[src/rtl/riscv_core.sv]
// Shared core definitions: address width, cache line offset helper and the
// refill sequencer state encoding.
package riscv_core;

   localparam int unsigned ADDR_WIDTH = 32;

   // Number of byte-offset bits within a line of line_size 32-bit words.
   function automatic int unsigned line_off_w(input int unsigned line_size);
      return 2 + $clog2(line_size);
   endfunction

   typedef enum logic [1:0] {
      StIdle,
      StReq,
      StWait,
      StFill
   } refill_state_t;

endpackage

[src/rtl/refill_miss_queue.sv]
// Circular FIFO of missing line addresses: two push ports (lane 0 first), one
// pop port, and a per-lane match against the currently valid entries.
module refill_miss_queue
   import riscv_core::*;
#(
   parameter int unsigned QDEPTH = 2,
   parameter int unsigned AW     = ADDR_WIDTH
) (
   input  logic               clk,
   input  logic               reset,
   input  logic               flush,
   input  logic [1:0]         push_valid,
   input  logic [1:0][AW-1:0] push_addr,
   input  logic               pop,
   input  logic [1:0][AW-1:0] match_addr,
   output logic [1:0]         match,
   output logic               empty,
   output logic [AW-1:0]      head_addr
);

   localparam int unsigned PW = $clog2(QDEPTH);
   localparam int unsigned CW = PW + 1;
   localparam logic [CW:0] DEPTH = (CW + 1)'(QDEPTH);

   logic [AW-1:0] mem_q [QDEPTH];
   logic [AW-1:0] mem_d [QDEPTH];
   logic [PW-1:0] rd_q, rd_d, wr;
   logic [CW-1:0] cnt_q, cnt_d;
   logic [CW:0]   space;
   logic          acc0, acc1;

   // Free slots count the entry popped this cycle, so a full queue can still
   // accept one push while popping.
   always_comb begin
      mem_d = mem_q;
      wr    = rd_q + cnt_q[PW-1:0];
      space = DEPTH - {1'b0, cnt_q} + {{CW{1'b0}}, pop};
      acc0  = push_valid[0] && (space != '0);
      acc1  = push_valid[1] && (space > {{CW{1'b0}}, acc0});
      if (acc0) mem_d[wr] = push_addr[0];
      if (acc1) mem_d[acc0 ? wr + PW'(1) : wr] = push_addr[1];
      cnt_d = cnt_q + CW'(acc0) + CW'(acc1) - CW'(pop);
      rd_d  = rd_q + PW'(pop);
      if (flush) begin
         cnt_d = '0;
         rd_d  = rd_q;
      end
   end

   always_comb begin
      match = '0;
      for (int e = 0; e < QDEPTH; e++) begin
         for (int l = 0; l < 2; l++) begin
            if (({1'b0, PW'(e) - rd_q} < cnt_q) && (mem_q[e] == match_addr[l])) begin
               match[l] = 1'b1;
            end
         end
      end
   end

   assign empty = (cnt_q == '0);
   // An empty queue forwards the incoming lane directly so IDLE can pop it at once.
   assign head_addr = !empty ? mem_q[rd_q] : (push_valid[0] ? push_addr[0] : push_addr[1]);

   always_ff @(posedge clk) begin
      if (reset) begin
         rd_q  <= '0;
         cnt_q <= '0;
      end else begin
         rd_q  <= rd_d;
         cnt_q <= cnt_d;
      end
   end

   always_ff @(posedge clk) begin
      mem_q <= mem_d;
   end

endmodule

[src/rtl/icache_refill_ctrl.sv]
// Instruction cache miss/refill sequencer: queues missing lines, requests them
// one at a time from memory and writes each returned line into the cache.
module icache_refill_ctrl
   import riscv_core::*;
#(
   parameter int unsigned LINE_SIZE = 2,
   parameter int unsigned QDEPTH    = 2
) (
   input  logic                         clk,
   input  logic                         reset,
   input  logic [1:0]                   miss,
   input  logic [1:0]                   valid_read,
   input  logic [1:0][ADDR_WIDTH-1:0]   miss_addr,
   input  logic                         ext_stall,
   input  logic                         ext_flush,
   output logic                         mem_req_valid,
   input  logic                         mem_req_ready,
   output logic [ADDR_WIDTH-1:0]        mem_req_addr,
   input  logic                         mem_resp_valid,
   input  logic [32*LINE_SIZE-1:0]      mem_resp_data,
   output logic [ADDR_WIDTH-1:0]        fetch_addr,
   output logic                         fetch_addr_valid,
   output logic [32*LINE_SIZE-1:0]      fetched_data,
   output logic                         refill_busy
);

   localparam int unsigned DW  = 32 * LINE_SIZE;
   localparam int unsigned OFF = line_off_w(LINE_SIZE);
   localparam logic [ADDR_WIDTH-1:0] LA_MASK =
      ~((ADDR_WIDTH'(1) << OFF) - ADDR_WIDTH'(1));

   refill_state_t                state_q, state_d;
   logic [ADDR_WIDTH-1:0]        cur_addr_q, cur_addr_d;
   logic [DW-1:0]                line_buf_q, line_buf_d;
   logic [1:0][ADDR_WIDTH-1:0]   line_addr;
   logic [1:0]                   ev, inflight_hit, push_valid, q_match;
   logic                         q_empty, pop;
   logic [ADDR_WIDTH-1:0]        q_head;

   always_comb begin
      for (int l = 0; l < 2; l++) begin
         line_addr[l]    = miss_addr[l] & LA_MASK;
         ev[l]           = valid_read[l] & miss[l];
         inflight_hit[l] = (state_q != StIdle) && (line_addr[l] == cur_addr_q);
      end
      push_valid[0] = ev[0] & ~q_match[0] & ~inflight_hit[0];
      push_valid[1] = ev[1] & ~q_match[1] & ~inflight_hit[1] &
                      ~(ev[0] && (line_addr[1] == line_addr[0]));
   end

   assign pop = (state_q == StIdle) && !ext_flush && (!q_empty || (|push_valid));

   refill_miss_queue #(
      .QDEPTH (QDEPTH),
      .AW     (ADDR_WIDTH)
   ) u_queue (
      .clk        (clk),
      .reset      (reset),
      .flush      (ext_flush),
      .push_valid (push_valid),
      .push_addr  (line_addr),
      .pop        (pop),
      .match_addr (line_addr),
      .match      (q_match),
      .empty      (q_empty),
      .head_addr  (q_head)
   );

   always_comb begin
      state_d          = state_q;
      cur_addr_d       = cur_addr_q;
      line_buf_d       = line_buf_q;
      mem_req_valid    = 1'b0;
      mem_req_addr     = '0;
      fetch_addr       = '0;
      fetch_addr_valid = 1'b0;
      fetched_data     = '0;
      unique case (state_q)
         StIdle: begin
            if (pop) begin
               cur_addr_d = q_head;
               state_d    = StReq;
            end
         end
         StReq: begin
            mem_req_valid = 1'b1;
            mem_req_addr  = cur_addr_q;
            if (mem_req_ready) state_d = StWait;
         end
         StWait: begin
            if (mem_resp_valid) begin
               line_buf_d = mem_resp_data;
               state_d    = StFill;
            end
         end
         StFill: begin
            fetch_addr       = cur_addr_q;
            fetch_addr_valid = 1'b1;
            fetched_data     = line_buf_q;
            // The cache ignores writes while stalled, so hold until a clean cycle.
            if (!ext_stall) state_d = StIdle;
         end
         default: state_d = StIdle;
      endcase
   end

   assign refill_busy = (state_q != StIdle) || !q_empty;

   always_ff @(posedge clk) begin
      if (reset) begin
         state_q    <= StIdle;
         cur_addr_q <= '0;
         line_buf_q <= '0;
      end else begin
         state_q    <= state_d;
         cur_addr_q <= cur_addr_d;
         line_buf_q <= line_buf_d;
      end
   end

endmodule

[config.mk]
export PLATFORM = asap7
export DESIGN_NAME = icache_refill_ctrl
export DESIGN_NICKNAME = d
export VERILOG_FILES = /design/src/rtl/riscv_core.sv /design/src/rtl/refill_miss_queue.sv /design/src/rtl/icache_refill_ctrl.sv
export SDC_FILE = /design/constraint.sdc
export NUM_CORES = 1
export LEC_CHECK = 0
export ABC_AREA = 1
export BUFFER_PORTS_ARGS = -buffer_cell BUFx2_ASAP7_75t_R
export CORE_ASPECT_RATIO = 0.8
export CORE_MARGIN = 1
export CORE_UTILIZATION = 40
export CORNER = WC
export DETAILED_ROUTE_END_ITERATION = 8
export PLACE_DENSITY = 0.65
export SLEW_MARGIN = 5
export SYNTH_ARGS = -nofsm -noshare
export SYNTH_HDL_FRONTEND = slang
export SYNTH_SLANG_ARGS = --single-unit
[constraint.sdc]
# times in ps, capacitances in fF
create_clock -name clk -period 635 [get_ports clk]
set_input_delay 95.25 -clock clk [delete_from_list [all_inputs] [get_ports clk]]
set_output_delay 95.25 -clock clk [all_outputs]
set_load 5 [all_outputs]
[asap7_excerpts/config.mk]
# Excerpt of asap7/config.mk
# The design's config.mk overrides what is set with ?=.
export DONT_USE_CELLS          = *x1p*_ASAP7* *xp*_ASAP7*
export DONT_USE_CELLS          += SDF* ICG*
export IO_PLACER_H             ?= M4
export IO_PLACER_V             ?= M5
export PLACE_DENSITY ?= 0.60
export MIN_ROUTING_LAYER       ?= M2
export MIN_CLK_ROUTING_LAYER   ?= M4
export MAX_ROUTING_LAYER       ?= M7
[asap7_excerpts/tech.lef]
# Excerpt of asap7/lef/asap7_tech_1x_201209.lef
LAYER M1
  TYPE ROUTING ;
  DIRECTION VERTICAL ;
  PITCH 0.036 ;
  WIDTH 0.018 ;
END M1
LAYER M2
  TYPE ROUTING ;
  DIRECTION HORIZONTAL ;
  WIDTH 0.018 ;
  PITCH 0.045 0.036 ;
END M2
LAYER M3
  TYPE ROUTING ;
  DIRECTION VERTICAL ;
  PITCH 0.036 ;
  WIDTH 0.018 ;
END M3
LAYER M4
  TYPE ROUTING ;
  DIRECTION HORIZONTAL ;
  PITCH 0.048 ;
  WIDTH 0.024 ;
END M4
LAYER M5
  TYPE ROUTING ;
  DIRECTION VERTICAL ;
  PITCH 0.048 ;
  WIDTH 0.024 ;
END M5
LAYER M6
  TYPE ROUTING ;
  DIRECTION HORIZONTAL ;
  PITCH 0.064 ;
  WIDTH 0.032 ;
END M6
LAYER M7
  TYPE ROUTING ;
  DIRECTION VERTICAL ;
  PITCH 0.064 ;
  WIDTH 0.032 ;
  TYPE ROUTING ;
  DIRECTION VERTICAL ;
END M7
# Excerpt of asap7/lef/asap7sc7p5t_28_R_1x_220121a.lef
SITE asap7sc7p5t
  CLASS CORE ;
  SIZE 0.054 BY 0.270 ;
END asap7sc7p5t
[asap7_excerpts/setRC.tcl]
# Excerpt of asap7/setRC.tcl
# Resistance in kohm and capacitance in fF, per um of wire. Final timing uses extracted values instead.
set_layer_rc -layer M2 -resistance 4.62311E-02 -capacitance 1.84542E-01
set_layer_rc -layer M3 -resistance 3.63251E-02 -capacitance 1.53955E-01
set_layer_rc -layer M4 -resistance 2.03083E-02 -capacitance 1.89434E-01
set_layer_rc -layer M5 -resistance 1.93005E-02 -capacitance 1.71593E-01
set_layer_rc -layer M6 -resistance 1.18619E-02 -capacitance 1.76146E-01
set_layer_rc -layer M7 -resistance 1.25311E-02 -capacitance 1.47030E-01
set_wire_rc -signal -resistance 3.23151E-02 -capacitance 1.73323E-01
set_wire_rc -clock -resistance 5.13971E-02 -capacitance 1.44549E-01
[asap7_excerpts/cells.lib]
/* Parts of the Liberty data used for synthesis and timing (excerpt, values as in the source).
   Cells: for some kinds of gate, the type with the most instances after synthesis of the first run.
   It also covers part of the worst setup path after layout of the first run. Delay tables are given
   for some arcs of that path, cut to the rows and columns near its slews and loads. Where several
   tables fit an arc's edges, the slowest sets its delay; tables that set no delay on this path are
   left out. Units and nominal conditions, the same in each file, are given once. Everything else is
   left out. */
/* asap7/lib/NLDM/asap7sc7p5t_INVBUF_RVT_SS_nldm_220122.lib.gz */
library (asap7sc7p5t_INVBUF_RVT_SS_nldm_211120) {
  delay_model : table_lookup;
  capacitive_load_unit (1,ff);
  leakage_power_unit : "1pW";
  time_unit : "1ps";
  voltage_unit : "1V";
  nom_temperature : 100;
  nom_voltage : 0.63;
  operating_conditions (PVT_0P63V_100C) {
    process : 1;
    temperature : 100;
    voltage : 0.63;
  }
  lu_table_template (delay_template_7x7_x1) {
    variable_1 : input_net_transition;
    variable_2 : total_output_net_capacitance;
  }
  cell (BUFx3_ASAP7_75t_R) {
    area : 0.08748;
    pin (Y) {
      direction : output;
      function : "A";
      timing () {
        related_pin : "A";
        timing_sense : positive_unate;
        timing_type : combinational;
        cell_fall (delay_template_7x7_x1) {
          index_1 ("40, 80");
          index_2 ("1.44, 2.88");
          values ( \
            "37.0392, 40.4033", \
            "47.6339, 51.3206" \
          );
        }
      }
    }
    pin (A) {
      direction : input;
      capacitance : 0.587707;
    }
  }
  cell (INVx1_ASAP7_75t_R) {
    area : 0.04374;
    leakage_power () {
      value : 707.158;
    }
    pin (Y) {
      direction : output;
      function : "!A";
    }
    pin (A) {
      direction : input;
      capacitance : 0.578766;
    }
  }
  cell (INVx2_ASAP7_75t_R) {
    area : 0.05832;
    pin (Y) {
      direction : output;
      function : "!A";
      timing () {
        related_pin : "A";
        timing_sense : negative_unate;
        timing_type : combinational;
        cell_fall (delay_template_7x7_x1) {
          index_1 ("20, 40, 80");
          index_2 ("1.44, 2.88");
          values ( \
            "12.669, 16.7959", \
            "17.0873, 22.8326", \
            "23.0666, 31.2309" \
          );
        }
      }
    }
    pin (A) {
      direction : input;
      capacitance : 1.10936;
    }
  }
}
/* asap7/lib/NLDM/asap7sc7p5t_OA_RVT_SS_nldm_211120.lib.gz */
library (asap7sc7p5t_OA_RVT_SS_nldm_211120) {
  lu_table_template (delay_template_7x7_x1) {
    variable_1 : input_net_transition;
    variable_2 : total_output_net_capacitance;
  }
  cell (OAI21x1_ASAP7_75t_R) {
    area : 0.11664;
    pin (Y) {
      direction : output;
      function : "(!A1 * !A2) + (!B)";
      timing () {
        related_pin : "B";
        timing_sense : negative_unate;
        timing_type : combinational;
        when : "(!A1 * A2)";
        cell_fall (delay_template_7x7_x1) {
          index_1 ("40, 80");
          index_2 ("0.72, 1.44");
          values ( \
            "21.2404, 25.5968", \
            "27.8851, 33.9448" \
          );
        }
      }
    }
    pin (A1) {
      direction : input;
      capacitance : 1.02824;
    }
    pin (A2) {
      direction : input;
      capacitance : 0.874367;
    }
    pin (B) {
      direction : input;
      capacitance : 1.16756;
    }
  }
}
/* asap7/lib/NLDM/asap7sc7p5t_SEQ_RVT_SS_nldm_220123.lib */
library (asap7sc7p5t_SEQ_RVT_SS_nldm_220123) {
  lu_table_template (delay_template_7x7) {
    variable_1 : input_net_transition;
    variable_2 : total_output_net_capacitance;
  }
  cell (DFFHQNx1_ASAP7_75t_R) {
    area : 0.2916;
    pin (QN) {
      direction : output;
      function : "IQN";
      timing () {
        related_pin : "CLK";
        timing_sense : non_unate;
        timing_type : rising_edge;
        cell_fall (delay_template_7x7) {
          index_1 ("20, 40");
          index_2 ("0.72, 1.44, 2.88");
          values ( \
            "74.375, 82.6789, 95.7604", \
            "81.2066, 89.5065, 102.591" \
          );
        }
      }
    }
    pin (CLK) {
      direction : input;
      capacitance : 0.446638;
    }
    pin (D) {
      direction : input;
      capacitance : 0.524726;
    }
    ff (IQN,IQNN) {
      clocked_on : "CLK";
      next_state : "!D";
    }
  }
}
/* asap7/lib/NLDM/asap7sc7p5t_SIMPLE_RVT_SS_nldm_211120.lib.gz */
library (asap7sc7p5t_SIMPLE_RVT_SS_nldm_211120) {
  lu_table_template (delay_template_7x7_x1) {
    variable_1 : input_net_transition;
    variable_2 : total_output_net_capacitance;
  }
  cell (NAND2x1_ASAP7_75t_R) {
    area : 0.08748;
    leakage_power () {
      value : 1019.9;
    }
    pin (Y) {
      direction : output;
      function : "(!A) + (!B)";
      timing () {
        related_pin : "B";
        timing_sense : negative_unate;
        timing_type : combinational;
        cell_fall (delay_template_7x7_x1) {
          index_1 ("20, 40, 80, 160");
          index_2 ("0.72, 1.44");
          values ( \
            "13.6523, 17.3212", \
            "17.6222, 22.6604", \
            "22.5577, 29.4689", \
            "28.3729, 38.0318" \
          );
        }
      }
    }
    pin (A) {
      direction : input;
      capacitance : 0.924899;
    }
    pin (B) {
      direction : input;
      capacitance : 0.924444;
    }
  }
  cell (NAND3x1_ASAP7_75t_R) {
    area : 0.16038;
    pin (Y) {
      direction : output;
      function : "(!A) + (!B) + (!C)";
      timing () {
        related_pin : "B";
        timing_sense : negative_unate;
        timing_type : combinational;
        cell_rise (delay_template_7x7_x1) {
          index_1 ("10, 20, 40");
          index_2 ("0.72, 1.44, 2.88, 5.76");
          values ( \
            "19.4659, 24.2594, 33.7513, 52.361", \
            "22.8095, 27.6863, 37.286, 55.9581", \
            "29.8894, 35.0387, 44.4757, 63.1964" \
          );
        }
      }
    }
    pin (A) {
      direction : input;
      capacitance : 1.2053;
    }
    pin (B) {
      direction : input;
      capacitance : 1.17111;
    }
    pin (C) {
      direction : input;
      capacitance : 1.11928;
    }
  }
  cell (NOR2x1_ASAP7_75t_R) {
    area : 0.08748;
    leakage_power () {
      value : 1352.53;
    }
    pin (Y) {
      direction : output;
      function : "(!A * !B)";
      timing () {
        related_pin : "A";
        timing_sense : negative_unate;
        timing_type : combinational;
        cell_rise (delay_template_7x7_x1) {
          index_1 ("10, 20, 40");
          index_2 ("1.44, 2.88");
          values ( \
            "20.2614, 29.4979", \
            "23.1218, 32.4145", \
            "27.9085, 37.6717" \
          );
        }
      }
    }
    pin (A) {
      direction : input;
      capacitance : 0.940205;
    }
    pin (B) {
      direction : input;
      capacitance : 0.955654;
    }
  }
}
======== Use of the excerpt's cells after synthesis of the first run ========
instances and area
  cell                           number  area (um^2)
  NAND2x1                        341     29.831
  INVx1                          235     10.279
  NOR2x1                         174     15.222
  DFFHQNx1                       165     48.114
  OAI21x1                        151     17.613
  BUFx3                          33      2.887
  NAND3x1                        22      3.528
  INVx2                          7       0.408
  types not in the excerpt (25)  914     96.797
  all cells                      2,042   224.678

======== Worst setup path after layout of the first run, arc by arc ========
Loads are pin plus wire capacitance. Wire resistance can move a delay away from a plain table lookup.
start of the path
  kind .................................... register to register
  launch clock arrival .................... 121.6 ps
arcs
  cell      timing arc  edges         input wire delay (ps)  input transition (ps)  fanout  load (fF)  cell delay (ps)
  DFFHQNx1  CLK to QN   rise to fall  0.0                    24.7                   3       2.39       92.9
  BUFx3     A to Y      fall to fall  0.1                    50.6                   2       2.78       43.0
  NAND2x2   A to Y      fall to rise  0.2                    18.0                   2       1.91       21.0
  INVx2     A to Y      rise to fall  0.2                    30.7                   1       1.18       14.1
  NOR2x1    B to Y      fall to rise  0.1                    13.5                   1       0.97       16.2
  NAND2x1   B to Y      rise to fall  0.1                    22.4                   1       1.22       16.7
  NOR2x1    A to Y      fall to rise  0.1                    18.6                   1       2.13       27.0
  NAND2x1   B to Y      rise to fall  0.4                    38.5                   1       1.10       19.9
  NOR2x1    B to Y      fall to rise  0.1                    21.5                   1       1.01       18.8
  NAND2x1   B to Y      rise to fall  0.1                    23.5                   1       1.21       17.0
  NAND3x1   B to Y      fall to rise  0.1                    18.8                   1       1.81       29.7
  NOR2x2    A to Y      rise to fall  0.1                    44.5                   2       2.08       26.6
  OAI21x1   A2 to Y     fall to rise  0.3                    25.2                   2       1.56       25.5
  OAI21x1   A2 to Y     rise to fall  0.1                    35.4                   5       5.38       39.3
  NAND3x1   A to Y      fall to rise  0.8                    63.2                   3       5.13       64.1
  BUFx6f    A to Y      rise to rise  0.5                    93.5                   30      32.94      65.4
  NAND2x1   B to Y      rise to fall  28.6                   127.2                  1       1.24       32.1
  OAI21x1   B to Y      fall to rise  0.1                    39.3                   1       1.19       19.8
  OAI21x1   B to Y      rise to fall  0.0                    45.5                   1       1.36       26.2
  NAND2x1   A to Y      fall to rise  0.2                    33.7                   1       0.79       25.4
end of the path
  arrival ................................. 794.4 ps
  data required time ...................... 729.8 ps
  path slack .............................. -64.6 ps

==> summary.txt, run 1 <==
STA
  • Final Critical Period: 700 ps
  • F_max: 1.43 GHz
  • Pins over their slew limit: 0
  • Unrepaired setup endpoints after global routing: true
  • Tcrit/Tclk final: 1.10
  • Actual slew at the worst max-slew pin: 218 ps
  • Slew headroom: 0.317
  • Final Setup Violations: 77
  • Fin Clk Skew: 11.8 ps
  • Hold Vio Cnt, Final: 0
  • Final setup margin: -64.6 ps

Clocking
  • CTS H-tree lvls: 4
  • Clock Latency Late Sink: 123 ps
  • Clk sinks: 165
  • CTS tree: done
  • Clk Tree Root Cell: BUFx8
  • CTS Hold Buffers Added: 0
  • Clk buf depth: 2
  • CTS Buf Count: 17
  • Clock transition at path regs: 25 ps

Die
  • Die Y: 23.2 um
  • Core Box Area: 557 sq um
  • Full die area: 661 sq um
  • # IOs: 269
  • FP Rows: 78
  • Die width: 28.5 um
  • Initial core utilization: 0.403

Pwr
  • P per Cell Area: 6010 nW/um^2
  • Peak supply drop: 2760 uV
  • Cell leakage power: 3.60 uW

Worst hold path
  • Hold path startpoint: ext_flush
  • Tightest Hold Check Type: primary input to flop

Synthesis
  • Syn_area_per_cell: 0.110 sq um
  • Post-Syn Area: 225 sq um
  • Syn. warnings: 1
  • Post-synthesis sequential area ratio: 0.214
  • Flops & latches, synth: 165
  • Distinct cells, synth: 33
  • Syn Inst Count: 2,042
  • Post-Syn Nets: 2,180

Final layout
  • Layout Cells excl Fill: 2,721
  • Final nets: 2,650
  • Final core utilization: 0.505
  • Share of layout cells above drive strength 1: 0.469
  • Antenna diodes: 0
  • Layout area overhead: 25.1%

Setup path
  • Crit path launch: cur_addr_q[14]
  • RR Startpoint: cur_addr_q[14]
  • WS Path Type: flop to flop
  • CP max FO: 30
  • Setup crit end kind: flop
  • CP Buf/Inv Count: 3
  • CP max stage delay: 93 ps
  • CP Data Required Time: 730 ps
  • Most frequent CP cell: NAND2x1
  • Top cell family by delay on the critical path: simple AND/OR/NAND/NOR gates
  • CP Launch Type: flop
  • Crit path cell chain: BUFx3 -> NAND2x2 -> INVx2 -> NOR2x1 -> NAND2x1 -> NOR2x1 -> NAND2x1 -> NOR2x1 -> NAND2x1 -> NAND3x1 -> NOR2x2 -> OAI21x1 -> OAI21x1 -> NAND3x1 -> BUFx6f -> NAND2x1 -> OAI21x1 -> OAI21x1 -> NAND2x1
  • Worst path slowest cell: DFFHQNx1
  • CP arrival: 794 ps

Routing
  • Antenna Nets Post-Route: 0
  • Detailed-route DRC error count: 0
  • WL/cell: 2.55 um
  • Via/cell ratio: 7.10
  • Vias: 19,300
  • DRT Pass-1 Iters: 4
  • WL final: 6.94 mm
  • Iter 0 DRT Violations: 354

Status
  • Status: finished, violations left
  • Failing checks: setup timing

Global routing
  • First-pass GRT wire length: 9.80 mm
  • Vias in the first global route: 17,000
  • Tot GR Track Use: 0.122
  • Largest net degree at the start of global routing: 65
  • Grt total ovfl: 0

Placed design
  • HPWL Detailed: 5.40 mm
  • Gpl congestion: 0.672
  • Number of placed cells counting well taps: 2,656
  • Port bufs: 262

Job
  • Max Cap Viol: 0
-- report_power, final --
group,switching (uW),leakage [uW],internal (uW)
Combinational,491,2.99,465
Clock,135,0.157,164
Sequential,66.5,0.451,366
Total,692,3.60,994
-- worst paths after layout --
check | to | depth (start not counted) | slack [ps]
hold / removal | u_queue.cnt_q[1] | 3 | 22
setup / recovery | u_queue.mem_q[16] | 19 | -65
hold reg to reg | u_queue.mem_q[0] | 2 | 105
setup reg to reg | u_queue.mem_q[16] | 19 | -65
-- what timing repair did --
item,4_1_cts,5_1_grt
cloned,1,6
resized for setup,39,72
setup buffers,11,16
pin swaps,11,44
setup endpoints to repair,189,142
-- per-layer routing --
metal	part of all wire	track usage	up-vias	wire length (um)
M1	-	-	7310	-
M4	0.13	0.0367	256	888
M2	0.38	0.292	10300	2610
M5	0.044	0.0367	2	306
M3	0.45	0.233	1434	3130
M6	0	0	0	0
M7	0	0	-	0
-- flip-flops by register name (all words and copies together) (netlist names) --
signal	count
u_queue.rd_q	1
state_q	2
u_queue.mem_q	64
cur_addr_q	32
line_buf_q	64
u_queue.cnt_q	2
-- cell usage after synthesis --
library cell / count / area share
OR2x2: 1 / 0.00039
AND3x1: 41 / 0.016
AO221x1: 2 / 0.0013
AO21x1: 134 / 0.052
INVx3: 1 / 0.00032
XNOR2x1: 1 / 0.00078
XNOR2x2: 62 / 0.044
AND4x1: 1 / 0.00045
OA211x2: 69 / 0.036
AOI211x1: 3 / 0.0023
DFFHQNx1: 165 / 0.21
NAND2x2: 3 / 0.0019
NAND3x2: 1 / 0.0013
OAI22x1: 7 / 0.0045
INVx2: 7 / 0.0018
OA21x2: 46 / 0.021
AND2x2: 133 / 0.052
INVx1: 235 / 0.046
NOR2x1: 174 / 0.068
NAND3x1: 22 / 0.016
BUFx3: 33 / 0.013
NAND2x1: 341 / 0.13
BUFx2: 173 / 0.056
BUFx6f: 4 / 0.0026
OAI21x1: 151 / 0.078
AOI21x1: 15 / 0.0078
OR3x1: 68 / 0.026
XOR2x2: 109 / 0.078
BUFx4f: 7 / 0.0036
NOR3x1: 14 / 0.010
AO22x1: 3 / 0.0018
NOR2x2: 1 / 0.00065
AOI22x1: 15 / 0.0097
-- metrics by stage --
stage / power (uW) / area (sq um) / TNS, ps / setup WS, ps / hold slack [ps]
3_3_place_gp: 1350 / 264 / -4967 / -88.9 / 104
2_1_floorplan: 1150 / 228 / -2807 / -45.9 / 83.4
3_5_place_dp: 1360 / 264 / -5559 / -99.3 / 105
6_report: 1690 / 281 / -3280 / -64.6 / 21.7
5_1_grt: 1740 / 281 / -5032 / -80.3 / 16.5
4_1_cts: 1660 / 276 / -2310 / -47.1 / 15.3
-- logic make-up after synthesis --
logic type,Yosys count,synth area share
flops,165,0.214
xor+xnor,172,0.123
compound gates,445,0.215
simple gates,800,0.325
buf+inv,460,0.123
-- layout by cell type, fill, tap and decap left out, types with 4 or more instances in the layout --
cell and n:
XOR2x2 109, BUFx12f 17, BUFx2 567, AND3x1 41, AND2x2 132, OR3x1 68
INVx2 17, OA21x2 46, BUFx10 4, OA211x2 69, OAI22x1 7, INVx1 221
DFFHQNx1 163, INVx3 4, NAND2x2 35, NOR3x1 14, NOR2x1 172, BUFx3 46
AOI21x1 15, XNOR2x2 62, NAND3x1 22, OAI21x1 151, BUFx6f 28, NAND2x1 309
AO21x1 134, CKINVDCx8 5, BUFx5 5, AOI22x1 15, BUFx16f 16
-- area by class of cell --
class	count	area [sq um]
clock buffers	18	5.51
clock inverters	14	4.48
fillers	2899	276
inverters	243	11.1
multi-input cells	1417	151
flip-flops and latches	165	48.1
well taps	196	5.72
repair buffers	668	55.3
-- tightest hold or removal path, stage by stage --
cell and delay [ps]:
BUFx2 23, OR2x2 31, AOI21x1 12
Note: power is estimated with default switching activity, not from simulation.
==> inputs of run 2 (changes only) <==
RECOVER_POWER = 50   (was default)
==> summary.txt, run 2 (synthesized netlist as in run 1, its figures left out) <==
Status
  • Status: finished, violations left (unchanged)
  • Failing checks: slew limit, setup timing (was setup timing)

Die
  • FP Rows: 78 (unchanged)
  • Full die area: 661 sq um (unchanged)
  • Initial core utilization: 0.403 (unchanged)
  • Core Box Area: 557 sq um (unchanged)
  • Die Y: 23.2 um (unchanged)
  • Die width: 28.5 um (unchanged)
  • # IOs: 269 (unchanged)

Final layout
  • Layout area overhead: 25.1% (about the same)
  • Most frequent cells in the layout: 568 x BUFx2, 309 x NAND2x1, 221 x INVx1 (was 567 x BUFx2, 309 x NAND2x1, 221 x INVx1)
  • Fin area: 281 sq um (about the same)
  • Final nets: 2,650 (unchanged)
  • Antenna diodes: 0 (unchanged)
  • Share of layout cells above drive strength 1: 0.469 (unchanged)
  • Most common cell after layout, fill and taps aside: BUFx2 (unchanged)
  • Fill cells: 2,901 (was 2,899)
  • Layout Cells excl Fill: 2,721 (unchanged)
  • Regs by FF count: line_buf_q: 64 flops, u_queue.mem_q: 64 flops, cur_addr_q: 32 flops (unchanged)

Placed design
  • Area after DPL: 264 sq um (unchanged)
  • Gpl congestion: 0.672 (unchanged)
  • Number of placed cells counting well taps: 2,656 (unchanged)
  • Port bufs: 262 (unchanged)
  • Pre-CTS WS: -99.3 ps (unchanged)
  • HPWL Detailed: 5.40 mm (unchanged)

Setup path
  • Reg2Reg Depth: 19 (unchanged)
  • CP arrival: 794 ps (about the same)
  • CP max FO: 30 (unchanged)
  • WS Path Type: flop to flop (unchanged)
  • Worst r2r dst: u_queue.mem_q[16] (unchanged)
  • RR Startpoint: cur_addr_q[14] (unchanged)
  • Worst reg-to-reg setup slack: -65 ps (about the same)
  • CP Launch Type: flop (unchanged)
  • CP Data Required Time: 730 ps (about the same)
  • Setup crit end kind: flop (unchanged)

STA
  • Final Critical Period: 700 ps (unchanged)
  • Pins over their slew limit: 65 (was 0)
  • Fin Clk Skew: 11.8 ps (unchanged)
  • Final Setup Violations: 77 (unchanged)
  • Final hold slack: 21.7 ps (unchanged)
  • Slew headroom: -0.140 (was 0.317)
  • Unrepaired setup endpoints after global routing: true (unchanged)
  • F_max: 1.43 GHz (unchanged)
  • Actual slew at the worst max-slew pin: 365 ps (was 218 ps)
  • Tcrit/Tclk final: 1.10 (unchanged)
  • Hold Vio Cnt, Final: 0 (unchanged)
  • Final setup margin: -64.6 ps (unchanged)

Pwr
  • P per Cell Area: 6010 nW/um^2 (about the same)
  • Peak supply drop: 2760 uV (about the same)
  • Final Power: 1690 uW (about the same)
  • Cell leakage power: 3.60 uW (about the same)

Clocking
  • CTS tree: done (unchanged)
  • Clk buf depth: 2 (unchanged)
  • CTS H-tree lvls: 4 (unchanged)
  • Clk sinks: 165 (unchanged)
  • Clock Latency Late Sink: 123 ps (about the same)
  • Clk Tree Root Cell: BUFx8 (unchanged)
  • Clock transition at path regs: 25 ps (about the same)
  • CTS Buf Count: 17 (unchanged)

Routing
  • WL final: 6.94 mm (unchanged)
  • WL/cell: 2.55 um (unchanged)
  • Iter 0 DRT Violations: 354 (unchanged)
  • Detailed-route DRC error count: 0 (unchanged)
  • DRT Pass-1 Iters: 4 (unchanged)
  • Via/cell ratio: 7.10 (unchanged)
  • Antenna Nets Post-Route: 0 (unchanged)
  • Vias: 19,300 (unchanged)

Global routing
  • Grt total ovfl: 0 (unchanged)
  • Vias in the first global route: 17,000 (unchanged)
  • First-pass GRT wire length: 9.80 mm (unchanged)
  • Tot GR Track Use: 0.122 (unchanged)
  • Largest net degree at the start of global routing: 65 (unchanged)

Worst hold path
  • Hold path startpoint: ext_flush (unchanged)
  • Tightest Hold Check Type: primary input to flop (unchanged)
  • Hold Crit Depth: 3 (unchanged)
  • Worst hold path endpoint: u_queue.cnt_q[1] (unchanged)

Job
  • Max Cap Viol: 0 (unchanged)
-- run 2: cell count changes in the layout (fill, tap and decap cells not counted) --
cell / delta
INVx3: -1
BUFx2: +1
INVx2: +1
BUFx5: -1
-- run 2: worst max-delay path, cell delays in order, from the launching register on --
cell and delay, ps:
DFFHQNx1 93, BUFx3 43, NAND2x2 21, INVx2 14, NOR2x1 16, NAND2x1 17, NOR2x1 27, NAND2x1 20
NOR2x1 19, NAND2x1 17, NAND3x1 30, NOR2x2 27, OAI21x1 26, OAI21x1 39, NAND3x1 64, BUFx6f 65
NAND2x1 32, OAI21x1 20, OAI21x1 26, NAND2x1 25
-- run 2: metal layers --
| metal | wire [um] | share of wire | global-route usage |
|---|---|---|---|
| M2 | 2610 | 0.38 | 0.292 |
| M5 | 306 | 0.044 | 0.0367 |
| M3 | 3130 | 0.45 | 0.233 |
| M4 | 888 | 0.13 | 0.0367 |
| M6 | 0 | 0 | 0 |
| M7 | 0 | 0 | 0 |
-- run 2: worst max-delay path by stage --
stage | from | endpoint | cells after the start
4_1_cts | cur_addr_q[8] | u_queue.mem_q[33] | 16
3_3_place_gp | miss_addr[38] | u_queue.mem_q[53] | 19
5_1_grt | state_q[1] | u_queue.mem_q[16] | 18
6_report | cur_addr_q[14] | u_queue.mem_q[16] | 19
2_1_floorplan | state_q[0] | u_queue.mem_q[56] | 19
3_5_place_dp | miss_addr[60] | u_queue.mem_q[56] | 17
-- run 2: where the power goes --
group | leakage [uW] | switching, uW | total [uW] | internal (uW)
logic | 2.99 | 491 | 959 | 465
clock network | 0.157 | 135 | 299 | 164
registers | 0.451 | 66.5 | 433 | 366
-- run 2: cell type report --
class                           count  area [sq um]  share of cell area
Timing Repair Buffer              668          55.3               0.197
Clock buffer                       18          5.51              0.0196
Clock inverter                     14          4.48              0.0159
Multi-Input combinational cell   1417           151               0.537
Sequential cell                   165          48.1               0.171
Inverter                          243          11.1              0.0393
Tap cell                          196          5.72              0.0203
-- run 2: repair_timing --
action | 4_1_cts | 5_1_grt
endpoints found under the setup margin | 189 | 142
gates cloned | 1 | 6
pin swaps | 11 | 44
setup buffers | 11 | 16
gates resized for setup | 39 | 72
hold buffers | 0 | 0
endpoints found under the hold margin | 0 | 0
-- run 2: through the flow --
step           utilization  setup TNS (ps)
6_report             0.504           -3280
5_1_grt              0.504           -5043
4_1_cts              0.495           -2310
3_5_place_dp         0.473           -5559
3_3_place_gp         0.473           -4967
2_1_floorplan            -           -2807
==> inputs of run 3 (changes only) <==
CORE_UTILIZATION = 51   (was 40)
PLACE_DENSITY = 0.79   (was 0.65)
==> summary.txt, run 3 (synthesized netlist as in run 1, its figures left out) <==
Pwr
  • Cell leakage power: 3.57 uW (was 3.60 uW)
  • Peak supply drop: 2720 uV (was 2760 uV)
  • Clock Power Share: 0.183 (was 0.177)
  • Final Power: 1710 uW (was 1690 uW)
  • Combinational share of power: 0.561 (was 0.567)
  • Sw frac: 0.406 (was 0.410)
  • P per Cell Area: 6160 nW/um^2 (was 6010 nW/um^2)
  • Sw power: 693 uW (was 692 uW)
  • Flop pwr share: 0.257 (was 0.256)
  • Int Pwr: 1010 uW (was 994 uW)

Placed design
  • Number of placed cells counting well taps: 2,576 (was 2,656)
  • Area after DPL: 260 sq um (was 264 sq um)
  • HPWL Detailed: 5.09 mm (was 5.40 mm)
  • Pre-CTS WS: -98.4 ps (was -99.3 ps)
  • Port bufs: 262 (unchanged)
  • Gpl congestion: 0.706 (was 0.672)

Final layout
  • Antenna diodes: 0 (unchanged)
  • Fin area: 277 sq um (was 281 sq um)
  • Layout Cells excl Fill: 2,643 (was 2,721)
  • Fill cells: 2,175 (was 2,901)
  • Regs by FF count: line_buf_q: 64 flops, u_queue.mem_q: 64 flops, cur_addr_q: 32 flops (unchanged)
  • Share of layout cells above drive strength 1: 0.467 (was 0.469)
  • Most common cell after layout, fill and taps aside: BUFx2 (unchanged)
  • Most frequent cells in the layout: 566 x BUFx2, 303 x NAND2x1, 221 x INVx1 (was 568 x BUFx2, 309 x NAND2x1, 221 x INVx1)
  • Layout area overhead: 23.2% (was 25.1%)
  • Final nets: 2,630 (was 2,650)

STA
  • Final setup margin: -56.9 ps (was -64.6 ps)
  • Final hold slack: 23.0 ps (was 21.7 ps)
  • Actual slew at the worst max-slew pin: 254 ps (was 365 ps)
  • Final Critical Period: 692 ps (was 700 ps)
  • Tcrit/Tclk final: 1.09 (was 1.10)
  • Pins over their slew limit: 0 (was 65)
  • Slew headroom: 0.206 (was -0.140)
  • Unrepaired setup endpoints after global routing: true (unchanged)
  • F_max: 1.45 GHz (was 1.43 GHz)
  • Hold Vio Cnt, Final: 0 (unchanged)
  • Fin Clk Skew: 12.0 ps (was 11.8 ps)
  • Final Setup Violations: 151 (was 77)

Setup path
  • WS Path Type: flop to flop (unchanged)
  • RR Startpoint: cur_addr_q[28] (was cur_addr_q[14])
  • Setup crit end kind: flop (unchanged)
  • Crit path launch: cur_addr_q[28] (was cur_addr_q[14])
  • Reg2Reg Depth: 19 (unchanged)
  • CP arrival: 787 ps (was 794 ps)
  • Worst reg-to-reg setup slack: -57 ps (was -65 ps)
  • CP max FO: 7 (was 30)
  • Worst r2r dst: u_queue.mem_q[55] (was u_queue.mem_q[16])
  • CP Data Required Time: 730 ps (about the same)
  • CP Launch Type: flop (unchanged)

Routing
  • WL/cell: 2.61 um (was 2.55 um)
  • DRT Pass-1 Iters: 4 (unchanged)
  • Via/cell ratio: 7.47 (was 7.10)
  • Iter 0 DRT Violations: 340 (was 354)
  • Detailed-route DRC error count: 0 (unchanged)
  • Vias: 19,700 (was 19,300)
  • Antenna Nets Post-Route: 0 (unchanged)
  • WL final: 6.90 mm (was 6.94 mm)

Clocking
  • Clk Tree Root Cell: BUFx8 (unchanged)
  • Clk sinks: 165 (unchanged)
  • CTS tree: done (unchanged)
  • CTS H-tree lvls: 4 (unchanged)
  • CTS Buf Count: 17 (unchanged)
  • Clock transition at path regs: 21 ps (was 25 ps)
  • Clk buf depth: 2 (unchanged)
  • CTS Hold Buffers Added: 0 (unchanged)
  • Clock Latency Late Sink: 122 ps (was 123 ps)

Die
  • FP Rows: 69 (was 78)
  • # IOs: 269 (unchanged)
  • Die Y: 20.8 um (was 23.2 um)
  • Initial core utilization: 0.515 (was 0.403)
  • Full die area: 529 sq um (was 661 sq um)
  • Die width: 25.5 um (was 28.5 um)
  • Core Box Area: 437 sq um (was 557 sq um)

Global routing
  • First-pass GRT wire length: 9.97 mm (was 9.80 mm)
  • Tot GR Track Use: 0.154 (was 0.122)
  • Vias in the first global route: 17,800 (was 17,000)
  • Grt total ovfl: 0 (unchanged)
  • Largest net degree at the start of global routing: 96 (was 65)

Worst hold path
  • Worst hold path endpoint: u_queue.cnt_q[1] (unchanged)
  • Hold path startpoint: ext_flush (unchanged)
  • Tightest Hold Check Type: primary input to flop (unchanged)
  • Hold Crit Depth: 3 (unchanged)

Status
  • Failing checks: setup timing (was slew limit, setup timing)
  • Status: finished, violations left (unchanged)

Job
  • Max Cap Viol: 0 (unchanged)
-- run 3: cell type report --
cell class | instances | area [sq um] | share of cell area
inverters | 243 | 11.0 | 0.0397
well taps | 138 | 4.02 | 0.0145
flip-flops and latches | 165 | 48.2 | 0.174
clock inverters | 11 | 2.84 | 0.0103
repair buffers | 648 | 52.9 | 0.191
multi-input cells | 1417 | 152 | 0.547
clock buffers | 21 | 6.46 | 0.0233
-- run 3: worst max-delay path, stage by stage, from the launching register on --
cell and delay (ps):
DFFHQNx1 106, BUFx3 47, OAI22x1 21, NOR2x1 28, NAND2x1 39, BUFx2 39, INVx1 15, NAND2x1 22
NOR2x1 22, AOI21x1 22, AOI21x1 18, AOI21x1 33, AOI21x1 26, OAI21x1 40, NAND3x2 27, AOI21x1 31
BUFx6f 44, BUFx12f 35, NAND2x1 19, NAND2x1 19
-- run 3: layer usage --
layer	global-route usage	up-vias	wire (um)
M1	-	7268	-
M2	0.341	10400	2210
M3	0.307	1772	3230
M4	0.0592	278	1150
M5	0.0414	4	306
M6	0	2	4
M7	0	-	0
-- run 3: power groups by stage --
stage / logic, uW / registers, uW / clock network, uW
2_1_floorplan: 715 / 436 / 0
3_3_place_gp: 888 / 443 / 0
3_5_place_dp: 899 / 444 / 0
4_1_cts: 933 / 435 / 311
5_1_grt: 986 / 441 / 320
6_report: 957 / 438 / 312
-- run 3: what timing repair did --
| action | in CTS | in global routing |
|---|---|---|
| setup endpoints to repair | 178 | 187 |
| cloned | 13 | 2 |
| setup buffers | 18 | 7 |
| gates resized for setup | 90 | 35 |
| pin swaps | 40 | 32 |
-- run 3: how the worst max path moves through the flow --
stage / end / depth (start not counted) / slack, ps
floorplan: u_queue.mem_q[56] / 19 / -46
detailed placement: u_queue.mem_q[53] / 19 / -98
global placement: u_queue.mem_q[53] / 19 / -85
finish: u_queue.mem_q[55] / 19 / -57
CTS: u_queue.mem_q[21] / 17 / -33
global route: u_queue.mem_q[55] / 19 / -74
-- run 3: through the flow --
| stage | utilization | TNS [ps] |
|---|---|---|
| CTS | 0.630 | -1601 |
| global route | 0.634 | -5993 |
| finish | 0.634 | -3640 |
| detailed placement | 0.595 | -4752 |
| floorplan | - | -2807 |
| global placement | 0.595 | -4168 |
